`src/rtl/vend_pkg.sv`:
```
// Shared vending-machine definitions: coin values, coin one-hot encoding and
// change-dispenser FSM states. Imported by the vending FSM and the change path.
package vend_pkg;

    localparam int unsigned COIN_5  = 5;
    localparam int unsigned COIN_10 = 10;
    localparam int unsigned COIN_25 = 25;

    // One-hot hopper request, bit order {25c,10c,5c}.
    typedef enum logic [2:0] {
        COIN_NONE   = 3'b000,
        COIN_SEL_5  = 3'b001,
        COIN_SEL_10 = 3'b010,
        COIN_SEL_25 = 3'b100
    } coin_sel_t;

    typedef enum logic [2:0] {
        CHG_IDLE,
        CHG_SELECT,
        CHG_REQUEST,
        CHG_RELEASE,
        CHG_DONE,
        CHG_FAULT
    } change_state_t;

endpackage

```
`src/rtl/change_coin_select.sv`:
```
// Combinational greedy coin picker: largest available coin not exceeding the
// remaining amount, or COIN_NONE when nothing fits.
module change_coin_select
    import vend_pkg::*;
#(
    parameter int AMT_W = 8
) (
    input  logic [AMT_W-1:0] remaining,
    input  logic [2:0]       avail,
    output coin_sel_t        sel,
    output logic [AMT_W-1:0] value
);

    // NOTE: every output gets a default before the priority chain so no path
    // leaves a value unassigned, which would otherwise infer a latch.
    always_comb begin
        sel   = COIN_NONE;
        value = '0;
        if (avail[2] && (remaining >= AMT_W'(COIN_25))) begin
            sel   = COIN_SEL_25;
            value = AMT_W'(COIN_25);
        end else if (avail[1] && (remaining >= AMT_W'(COIN_10))) begin
            sel   = COIN_SEL_10;
            value = AMT_W'(COIN_10);
        end else if (avail[0] && (remaining >= AMT_W'(COIN_5))) begin
            sel   = COIN_SEL_5;
            value = AMT_W'(COIN_5);
        end
    end

endmodule

```
`src/rtl/change_dispenser.sv`:
```
// Change payout controller: greedy coin selection, 4-phase req/ack to the hopper,
// ack timeout fault. Per-denomination inventory is kept when CHANGE_INVENTORY_EN is defined.
module change_dispenser
    import vend_pkg::*;
#(
    parameter int AMT_W       = 8,
    parameter int ACK_TIMEOUT = 255,
    parameter int INV_W       = 6,
    parameter int INV_INIT    = 20
) (
    input  logic             clk,
    input  logic             reset,
    input  logic             start,
    input  logic [AMT_W-1:0] amount,
    output logic [2:0]       coin_req,
    input  logic             coin_ack,
    input  logic             restock,
    output logic             busy,
    output logic             done,
    output logic [AMT_W-1:0] shortfall,
    output logic             fault
);

    localparam int TMR_W = $clog2(ACK_TIMEOUT + 1);

    change_state_t    state, state_nxt;
    logic [AMT_W-1:0] remaining, remaining_nxt;
    logic [AMT_W-1:0] shortfall_q, shortfall_nxt;
    logic [TMR_W-1:0] timer, timer_nxt;
    coin_sel_t        coin_sel_q, coin_sel_nxt;
    logic [AMT_W-1:0] coin_val_q, coin_val_nxt;
    logic             take_coin;

    coin_sel_t        pick_sel;
    logic [AMT_W-1:0] pick_val;
    logic [2:0]       avail;

    change_coin_select #(.AMT_W(AMT_W)) u_select (
        .remaining (remaining),
        .avail     (avail),
        .sel       (pick_sel),
        .value     (pick_val)
    );

    // NOTE: sequential state uses non-blocking assignments so every register
    // samples pre-edge values; the async reset branch comes first.
    always_ff @(posedge clk or posedge reset) begin
        if (reset) begin
            state       <= CHG_IDLE;
            remaining   <= '0;
            shortfall_q <= '0;
            timer       <= '0;
            coin_sel_q  <= COIN_NONE;
            coin_val_q  <= '0;
        end else begin
            state       <= state_nxt;
            remaining   <= remaining_nxt;
            shortfall_q <= shortfall_nxt;
            timer       <= timer_nxt;
            coin_sel_q  <= coin_sel_nxt;
            coin_val_q  <= coin_val_nxt;
        end
    end

    always_comb begin
        state_nxt     = state;
        remaining_nxt = remaining;
        shortfall_nxt = shortfall_q;
        timer_nxt     = timer;
        coin_sel_nxt  = coin_sel_q;
        coin_val_nxt  = coin_val_q;
        take_coin     = 1'b0;

        unique case (state)
            CHG_IDLE: begin
                if (start) begin
                    remaining_nxt = amount;
                    shortfall_nxt = '0;
                    state_nxt     = CHG_SELECT;
                end
            end
            CHG_SELECT: begin
                // The choice is latched so a restock during REQUEST cannot
                // change the coin already being requested.
                if (pick_sel != COIN_NONE) begin
                    coin_sel_nxt = pick_sel;
                    coin_val_nxt = pick_val;
                    timer_nxt    = '0;
                    state_nxt    = CHG_REQUEST;
                end else begin
                    shortfall_nxt = remaining;
                    state_nxt     = CHG_DONE;
                end
            end
            CHG_REQUEST: begin
                if (coin_ack) begin
                    remaining_nxt = remaining - coin_val_q;
                    take_coin     = 1'b1;
                    state_nxt     = CHG_RELEASE;
                end else if (timer == TMR_W'(ACK_TIMEOUT - 1)) begin
                    state_nxt = CHG_FAULT;
                end else begin
                    timer_nxt = timer + 1'b1;
                end
            end
            CHG_RELEASE: begin
                if (!coin_ack) begin
                    state_nxt = CHG_SELECT;
                end
            end
            CHG_DONE:  state_nxt = CHG_IDLE;
            CHG_FAULT: state_nxt = CHG_FAULT;
            default:   state_nxt = CHG_IDLE;
        endcase
    end

    // Outputs decode straight from registered state, so reset clears them at once.
    assign coin_req  = (state == CHG_REQUEST) ? coin_sel_q : 3'b000;
    assign busy      = (state != CHG_IDLE);
    assign done      = (state == CHG_DONE);
    assign fault     = (state == CHG_FAULT);
    assign shortfall = shortfall_q;

`ifdef CHANGE_INVENTORY_EN
    logic [2:0] held_bits;
    assign held_bits = coin_sel_q;

    for (genvar i = 0; i < 3; i++) begin : g_inv
        logic [INV_W-1:0] count;

        // Restock takes priority over a same-cycle payout decrement.
        always_ff @(posedge clk or posedge reset) begin
            if (reset) begin
                count <= INV_W'(INV_INIT);
            end else if (restock) begin
                count <= INV_W'(INV_INIT);
            end else if (take_coin && held_bits[i] && (count != '0)) begin
                count <= count - 1'b1;
            end
        end

        assign avail[i] = (count != '0);
    end
`else
    localparam int inv_cfg_unused = INV_W + INV_INIT;
    logic inv_unused;
    assign inv_unused = restock | take_coin;
    assign avail      = 3'b111;
`endif

endmodule

```
`config.mk`:
```
export PLATFORM = ihp-sg13g2
export DESIGN_NAME = change_dispenser
export DESIGN_NICKNAME = d
export VERILOG_FILES = /design/src/rtl/vend_pkg.sv /design/src/rtl/change_coin_select.sv /design/src/rtl/change_dispenser.sv
export SDC_FILE = /design/constraint.sdc
export NUM_CORES = 1
export LEC_CHECK = 0
export BUFFER_PORTS_ARGS = -buffer_cell sg13g2_buf_2
export CAP_MARGIN = 10
export CORE_MARGIN = 20
export CORE_UTILIZATION = 41
export DETAILED_ROUTE_END_ITERATION = 8
export GPL_TIMING_DRIVEN = 0
export PLACE_DENSITY = 0.69
export SLEW_MARGIN = 30
export SYNTH_ARGS = -nofsm -noshare
export SYNTH_HDL_FRONTEND = slang
export SYNTH_SLANG_ARGS = --single-unit
```
`constraint.sdc`:
```
create_clock -name clk -period 1.4 [get_ports clk]
set_clock_uncertainty 0.15 [all_clocks]
set_input_delay 0.21 -clock clk [delete_from_list [all_inputs] [get_ports clk]]
set_output_delay 0.21 -clock clk [all_outputs]
set_load 0.05 [all_outputs]
```
==> flow_metrics.tcl, run 1 <==
set metrics [dict create \
    wl_mm 7.12 \
    crit_chain "nor2b_2, o21ai_1, a22oi_1, o21ai_1, or3_1, nand4_1" \
    postSynthRegisterBits 32 \
    antenna_found_initial 0 \
    peakVddDrop_mv 5.34 \
    metal3_wirelength_mm 2.97 \
    final_cell_area_um2 4160 \
    io_pins 27 \
    ys_seq_area_frac 0.473 \
    area_growth_pct 25.6 \
    status "complete, no violations" \
    initialDrtViolationCount 79 \
    rows 23 \
    slowest_delay_ps 280 \
    n_antenna_cell 0 \
    synth_compound_area_frac 0.171 \
    muxShareOfSynthArea 0.0170 \
    htree_num_levels 3 \
    dp_hpwl_mm 4.84 \
    grt_pass1_wl_mm 10.8 \
    clockBufferDepth 2 \
    cts_tree "done" \
    p_clk_frac 0.112 \
    internal_power_mw 2.72 \
    cp.required_ps 1340 \
    hold_start "amount[3]" \
    drt_pass1_iterations 4 \
    critPathLaunch "coin_val_q[0]$_DFFE_PP0P_" \
    synth_flop_cell "dfrbpq_1" \
    setup_tns_ps 0 \
    final_cells 287 \
    wl_metal4_um 418 \
    cp_slowest_cell "o21ai_1" \
    power_density_nw_per_um2 995 \
    rsz0062_at_grt "yes" \
    hold_path.class "input pin to register" \
    power_mw 4.14 \
    path_class "register to register" \
    drive_gt1_frac 0.251 \
    drc_errors 0 \
    clkSinkCount 32 \
    reg2reg_slack_ps 8 \
    ant_nets 0 \
    start_kind "register" \
    worstRegToRegCells 6 \
    die_x_um 130 \
    slew_viol_final 0 \
    utilization 0.536 \
    overflow 0 \
    worstPathArrival_ps 1330 \
    p_comb_frac 0.451 \
    top_layer "Metal4" \
    dp_cells 256 \
    root_buffer "buf_4" \
    hold_violations 0 \
    cts_hold_buf 0 \
    synth_comb_area_leader "simple AND/OR/NAND/NOR gates" \
    gp_congestion 0.500 \
    nWellTaps 0 \
    nets 302 \
    p_sw_frac 0.343 \
    drv_cap 0 \
    synthSimpleGateAreaFrac 0.272 \
    grt_pass1_vias 1730 \
    reg2reg_from "coin_val_q[0]$_DFFE_PP0P_" \
    whs_ps 36.4 \
    period_needed_ps 1390 \
    crit_top_cell "o21ai_1" \
    setup_slack_ps 8.04 \
    start_util 0.427 \
    core_area_um2 7760 \
    synthesis.nets 230 \
    drv_fanout 0 \
    setup_viol 0 \
    wire_per_inst_um 24.8 \
    reg2reg_to "remaining[5]$_DFFE_PP0P_" \
    grt_max_degree 9 \
    fmax_mhz 718 \
    period_share 0.994 \
    leakagePower_nw 248 \
    dieArea_um2 16900 \
    ys_warn_count 1 \
    holdPathEnd "remaining[3]$_DFFE_PP0P_" \
    wl_metal2_mm 3.73 \
    switchingPower_mw 1.42 \
    synth_cells 217 \
    end_kind "register" \
    portBuffers 25 \
    synth-xor-area-share 0.0131 \
    die_h_um 130 \
    cp_max_fo 6 \
    viasPerCell 6.07 \
    worst-slew-pin-transition_ps 295 \
    dpl_cell_area_um2 3640 \
    clk_latency_ps 220 \
    syn_avg_cell_area_um2 15.3 \
    vias 1741 \
    cts_buffers 9 \
    layout_common_cells "o21ai_1, buf_1, buf_2" \
    slew_headroom 0.882 \
    hold_depth 3 \
    grt_use_total 0.0567 \
    synth_area_um2 3310 \
    p_seq_frac 0.438 \
    clkTransAtPathRegs_ps 40 \
    dpl_worst_slack_ps -449 \
    yosysUniqueCellTypes 33 \
]
[synthesized netlist by cell type (all sizes together) (2+ instances only)]
| cell | number | area share |
|---|---|---|
| dfrbpq | 32 | 0.47 |
| o21ai | 32 | 0.088 |
| nor2 | 17 | 0.037 |
| inv | 14 | 0.023 |
| nand2 | 14 | 0.031 |
| and2 | 13 | 0.036 |
| a21oi | 12 | 0.033 |
| nand3 | 12 | 0.033 |
| buf | 10 | 0.031 |
| nand2b | 9 | 0.026 |
| a22oi | 7 | 0.023 |
| nor3 | 7 | 0.021 |
| a21o | 5 | 0.019 |
| nor2b | 5 | 0.015 |
| or3 | 5 | 0.019 |
| nand3b | 4 | 0.015 |
| nand4 | 4 | 0.013 |
| mux2 | 3 | 0.017 |
| a221oi | 2 | 0.0088 |
| and3 | 2 | 0.0077 |
| or2 | 2 | 0.0055 |
| xor2 | 2 | 0.0088 |
[power by group through the flow]
stage	clock, mW	combinational, mW	sequential (mW)
final	0.464	1.87	1.81
after global routing	0.507	2.04	1.84
after CTS	0.476	1.75	1.79
after detailed placement	0	1.43	1.81
after global placement	0	1.34	1.80
after floorplan	0	1.05	1.79
[metal layers]
layer	global-route usage	up-vias
Metal4	0	0
Metal5	0	-
Metal3	0.0884	65
Metal2	0.146	750
Metal1	-	926
[cell families after synthesis]
group	count (synthesis)
muxes	3
DFF	32
AOI/OAI and AO/OA	58
buffers and inverters	24
xor gates and xnor gates	3
and+or+nand+nor	97
[layout make-up]
type / instances / area [µm²]
Fill cell: 443 / 3600
Multi-Input combinational cell: 161 / 1610
Sequential cell: 32 / 1580
Timing Repair Buffer: 66 / 699
Clock buffer: 9 / 131
Inverter: 14 / 87.1
Buffer: 5 / 49.0
[flip-flops by register name, indices dropped and copies added (netlist names)]
register	count
remaining	8
coin_val_q	3
state	3
coin_sel_q	2
shortfall	8
timer	8
[worst max-delay path: cells and delay by family (launching register included)]
family,cells,cell delay (ps)
compound gates,3,570
simple gates,3,360
flops,1,190
[worst max-delay path by stage]
stage / slack [ps] / cells past startpoint / endpoint
after floorplan: 140 / 6 / remaining[7]$_DFFE_PP0P_
after global placement: -50 / 2 / shortfall[6]$_DFFE_PP0P_
after detailed placement: -450 / 12 / timer[5]$_DFFE_PP0P_
after CTS: 9 / 5 / coin_req[2]
after global routing: -90 / 7 / remaining[5]$_DFFE_PP0P_
final: 8 / 6 / remaining[5]$_DFFE_PP0P_
[repair_timing]
item	in CTS	in global routing
setup buffers	14	13
gates resized for setup	37	17
setup endpoints to repair	30	36
pin swaps	6	14
gates cloned	0	0
Note: power is estimated with default switching activity, not from simulation.
==> run 2: changes to the inputs <==
--- a/config.mk
+++ b/config.mk
@@ -12,6 +12,7 @@
 export DETAILED_ROUTE_END_ITERATION = 8
 export GPL_TIMING_DRIVEN = 0
 export PLACE_DENSITY = 0.69
+export SETUP_SLACK_MARGIN = 0.3
 export SLEW_MARGIN = 30
 export SYNTH_ARGS = -nofsm -noshare
 export SYNTH_HDL_FRONTEND = slang
==> flow_metrics.tcl, run 2 (same netlist as run 1, synthesis figures left out) <==
set metrics [dict create \
    rsz0062_at_grt "yes" \
    viasPerCell 6.03 \
    n_antenna_cell 0 \
    io_pins 27 \
    path_class "register to register" \
    wl_mm 7.98 \
    slew_headroom 0.899 \
    period_share 1.01 \
    nFillCells 375 \
    leakagePower_nw 219 \
    core_area_um2 7760 \
    root_buffer "buf_4" \
    overflow 0 \
    dpl_cell_area_um2 3730 \
    drv_cap 0 \
    nets 334 \
    hold_start "amount[3]" \
    start_kind "register" \
    portBuffers 25 \
    drc_errors 0 \
    power_mw 5.25 \
    drv_fanout 0 \
    nWellTaps 0 \
    reg2reg_from "coin_val_q[0]$_DFFE_PP0P_" \
    fmax_mhz 707 \
    status "finished, violations left" \
    grt_pass1_wl_mm 11.6 \
    holdPathEnd "remaining[3]$_DFFE_PP0P_" \
    peakVddDrop_mv 7.42 \
    multi_input_area_um2 1650 \
    cts_tree "done" \
    end_kind "register" \
    clkSinkCount 32 \
    dieArea_um2 16900 \
    wire_per_inst_um 24.5 \
    vias 1965 \
    grt_max_degree 9 \
    die_h_um 130 \
    power_density_nw_per_um2 1040 \
    rows 23 \
    area.sequential_um2 1590 \
    clockBufferDepth 2 \
    worstRegToRegCells 8 \
    reg2reg_slack_ps -10 \
    reg2reg_to "remaining[4]$_DFFE_PP0P_" \
    cp_max_fo 5 \
    htree_num_levels 3 \
    worstPathArrival_ps 1360 \
    antenna_found_initial 0 \
    hold_violations 0 \
    layout_common_cells "buf_1, o21ai_1, buf_2" \
    setup_viol 1 \
    drive_gt1_frac 0.325 \
    clkTransAtPathRegs_ps 40 \
    initialDrtViolationCount 112 \
    area_growth_pct 51.9 \
    ant_nets 0 \
    die_x_um 130 \
    hold_path.class "input pin to register" \
    violations "setup timing" \
    grt_use_total 0.0608 \
    final_common_cell "buf_1" \
    drt_pass1_iterations 4 \
    cp.required_ps 1340 \
    start_util 0.427 \
    gp_congestion 0.506 \
    dp_hpwl_mm 4.73 \
    period_needed_ps 1410 \
    slew_viol_final 0 \
    cts_buffers 9 \
    grt_pass1_vias 1834 \
    worst-slew-pin-transition_ps 254 \
    setup_slack_ps -13.6 \
    final_cell_area_um2 5040 \
    clk_latency_ps 220 \
    hold_depth 3 \
]
## run 2: critical path, stage by stage (launching register included)
cell and delay (ps):
dfrbpq_2 190, nor2b_2 160, o21ai_1 120, buf_1 90, buf_1 60, a221oi_1 200
or3_1 140, a21o_1 110, nand4_1 70
## run 2: power breakdown
part           total, mW  internal (mW)  switching [mW]
clock network      0.536          0.291           0.245
registers           1.82           1.63           0.188
logic               2.90           1.64            1.25
## run 2: how the worst max path moves through the flow
| stage | from | end | slack, ps |
|---|---|---|---|
| 4_1_cts | state[1]$_DFFE_PP0P_ | coin_req[1] | 30 |
| 6_report | coin_val_q[0]$_DFFE_PP0P_ | remaining[4]$_DFFE_PP0P_ | -10 |
| 3_3_place_gp | coin_val_q[0]$_DFFE_PP0P_ | remaining[7]$_DFFE_PP0P_ | 4 |
| 5_1_grt | coin_val_q[0]$_DFFE_PP0P_ | remaining[6]$_DFFE_PP0P_ | -80 |
| 2_1_floorplan | coin_val_q[0]$_DFFE_PP0P_ | remaining[7]$_DFFE_PP0P_ | 160 |
| 3_5_place_dp | state[1]$_DFFE_PP0P_ | timer[5]$_DFFE_PP0P_ | -490 |
## run 2: layout make-up
class | count | area share
repair buffers | 93 | 0.264
flip-flops and latches | 32 | 0.315
plain buffers | 10 | 0.0375
clock buffers | 16 | 0.0360
inverters | 14 | 0.0191
multi-input cells | 161 | 0.329
## run 2: what timing repair did
item                                    4_1_cts  5_1_grt
setup buffers                                41       12
pin swaps                                    19       21
resized for setup                            73       29
hold buffers                                  0        0
endpoints found under the setup margin       38       38
## run 2: routing by layer
metal   vias up  wire [µm]  track usage
Metal2      883       4220        0.159
Metal1      996          -            -
Metal3       83       3320       0.0925
Metal5        -         13            0
Metal4        3        427     0.000554
## run 2: stage by stage
stage | TNS, ps | setup slack (ps) | hold WS, ps | util | std cells
2_1_floorplan | 0 | 156 | 122 | - | 217
3_3_place_gp | 0 | 4.13 | 113 | 0.467 | 242
3_5_place_dp | -5900 | -492 | 114 | 0.481 | 257
4_1_cts | 0 | 28.9 | 32.6 | 0.600 | 314
5_1_grt | -610 | -82.4 | 40.1 | 0.649 | 326
6_report | -13.6 | -13.6 | 39.4 | 0.649 | 326
==> run 3: changes to the inputs <==
--- a/config.mk
+++ b/config.mk
@@ -13,6 +13,7 @@
 export GPL_TIMING_DRIVEN = 0
 export PLACE_DENSITY = 0.69
 export SETUP_SLACK_MARGIN = 0.3
+export SKIP_CTS_REPAIR_TIMING = 1
 export SLEW_MARGIN = 30
 export SYNTH_ARGS = -nofsm -noshare
 export SYNTH_HDL_FRONTEND = slang
==> flow_metrics.tcl, run 3 (same netlist as run 1, synthesis figures left out) <==
set metrics [dict create \
    status "finished, violations left" \
    violations "setup timing" \
    leakagePower_nw 223 \
    end_kind "register" \
    die_h_um 130 \
    fmax_mhz 692 \
    final_cells 322 \
    drv_fanout 0 \
    core_area_um2 7760 \
    vias 1886 \
    dpl_cell_area_um2 3730 \
    cp.required_ps 1350 \
    drv_cap 0 \
    clkTransAtPathRegs_ps 40 \
    nFillCells 406 \
    dp_cells 257 \
    cts_tree "done" \
    final_common_cell "buf_1" \
    hold_violations 0 \
    slew_viol_final 0 \
    multi_input_area_um2 1670 \
    cp_max_fo 8 \
    peakVddDrop_mv 9.09 \
    setup_viol 8 \
    path_class "register to register" \
    slew_headroom 0.901 \
    hold_path.class "input pin to register" \
    area_growth_pct 44.9 \
    drive_gt1_frac 0.311 \
    start_util 0.427 \
    worstPathArrival_ps 1390 \
    period_needed_ps 1450 \
    wl_mm 7.51 \
    initialDrtViolationCount 90 \
    nWellTaps 0 \
    clockBufferDepth 2 \
    gp_congestion 0.506 \
    rows 23 \
    grt_max_degree 9 \
    power_density_nw_per_um2 1020 \
    overflow 0 \
    period_share 1.03 \
    wire_per_inst_um 23.3 \
    setup_slack_ps -45.2 \
    nets 330 \
    final_cell_area_um2 4800 \
    dieArea_um2 16900 \
    cts_buffers 9 \
    htree_num_levels 3 \
    ant_nets 0 \
    drc_errors 0 \
    clk_latency_ps 220 \
    rsz0062_at_grt "yes" \
    antenna_found_initial 0 \
    drt_pass1_iterations 4 \
    root_buffer "buf_4" \
    grt_pass1_vias 1660 \
    start_kind "register" \
    grt_pass1_wl_mm 10.0 \
    power_mw 4.88 \
    layout_common_cells "buf_1, o21ai_1, buf_2" \
    clkSinkCount 32 \
    grt_use_total 0.0521 \
    dp_hpwl_mm 4.73 \
    die_x_um 130 \
    viasPerCell 5.86 \
    n_antenna_cell 0 \
    worst-slew-pin-transition_ps 247 \
    portBuffers 25 \
    io_pins 27 \
    area.sequential_um2 1590 \
]
[run 3: changes by cell type in the layout (fill, tap and decap cells not counted), moves of 2 or more]
cell     change
buf_1        +4
a21oi_2      +2
buf_16       -5
a21oi_1      -2
[run 3: critical path, stage by stage (launching register included)]
cell	delay, ps
dfrbpq_2	210
or2_1	150
nor3_2	170
o21ai_1	70
buf_2	90
buf_8	80
and2_1	80
buf_8	80
buf_16	70
o21ai_1	100
o21ai_1	60
[run 3: final cells by class]
type | instances | area share
plain buffers | 10 | 0.0415
clock buffers | 16 | 0.0378
repair buffers | 89 | 0.223
flip-flops and latches | 32 | 0.330
inverters | 14 | 0.0200
multi-input cells | 161 | 0.347
[run 3: per-stage QoR]
stage          setup TNS, ps  setup WS, ps  hold WS (ps)  utilization
6_report                -151         -45.2          52.1        0.619
4_1_cts                -6830          -505          32.6        0.504
3_3_place_gp               0          4.13           113        0.467
3_5_place_dp           -5900          -492           114        0.481
2_1_floorplan              0           156           122            -
5_1_grt                -1060          -131          56.7        0.619
[run 3: per-layer routing]
layer,routed length (µm),GRT usage
Metal5,0,0
Metal4,216,0
Metal3,3130,0.0837
Metal2,4160,0.131
[run 3: power by group]
part           internal, mW  switching, mW
Clock                 0.291          0.237
Combinational          1.37           1.17
Sequential             1.63          0.186
Total                  3.29           1.59
[run 3: path summary, 6_finish.rpt]
path | slack [ps] | cells after the start | from | endpoint
hold reg to reg | 130 | 1 | shortfall[6]$_DFFE_PP0P_ | shortfall[6]$_DFFE_PP0P_
setup reg to reg | -50 | 10 | state[0]$_DFFE_PP0P_ | timer[6]$_DFFE_PP0P_
min in group asynchronous | 370 | 4 | reset | timer[0]$_DFFE_PP0P_
max in group asynchronous | 480 | 5 | reset | shortfall[4]$_DFFE_PP0P_
hold / removal | 50 | 3 | amount[3] | remaining[3]$_DFFE_PP0P_
setup / recovery | -50 | 10 | state[0]$_DFFE_PP0P_ | timer[6]$_DFFE_PP0P_
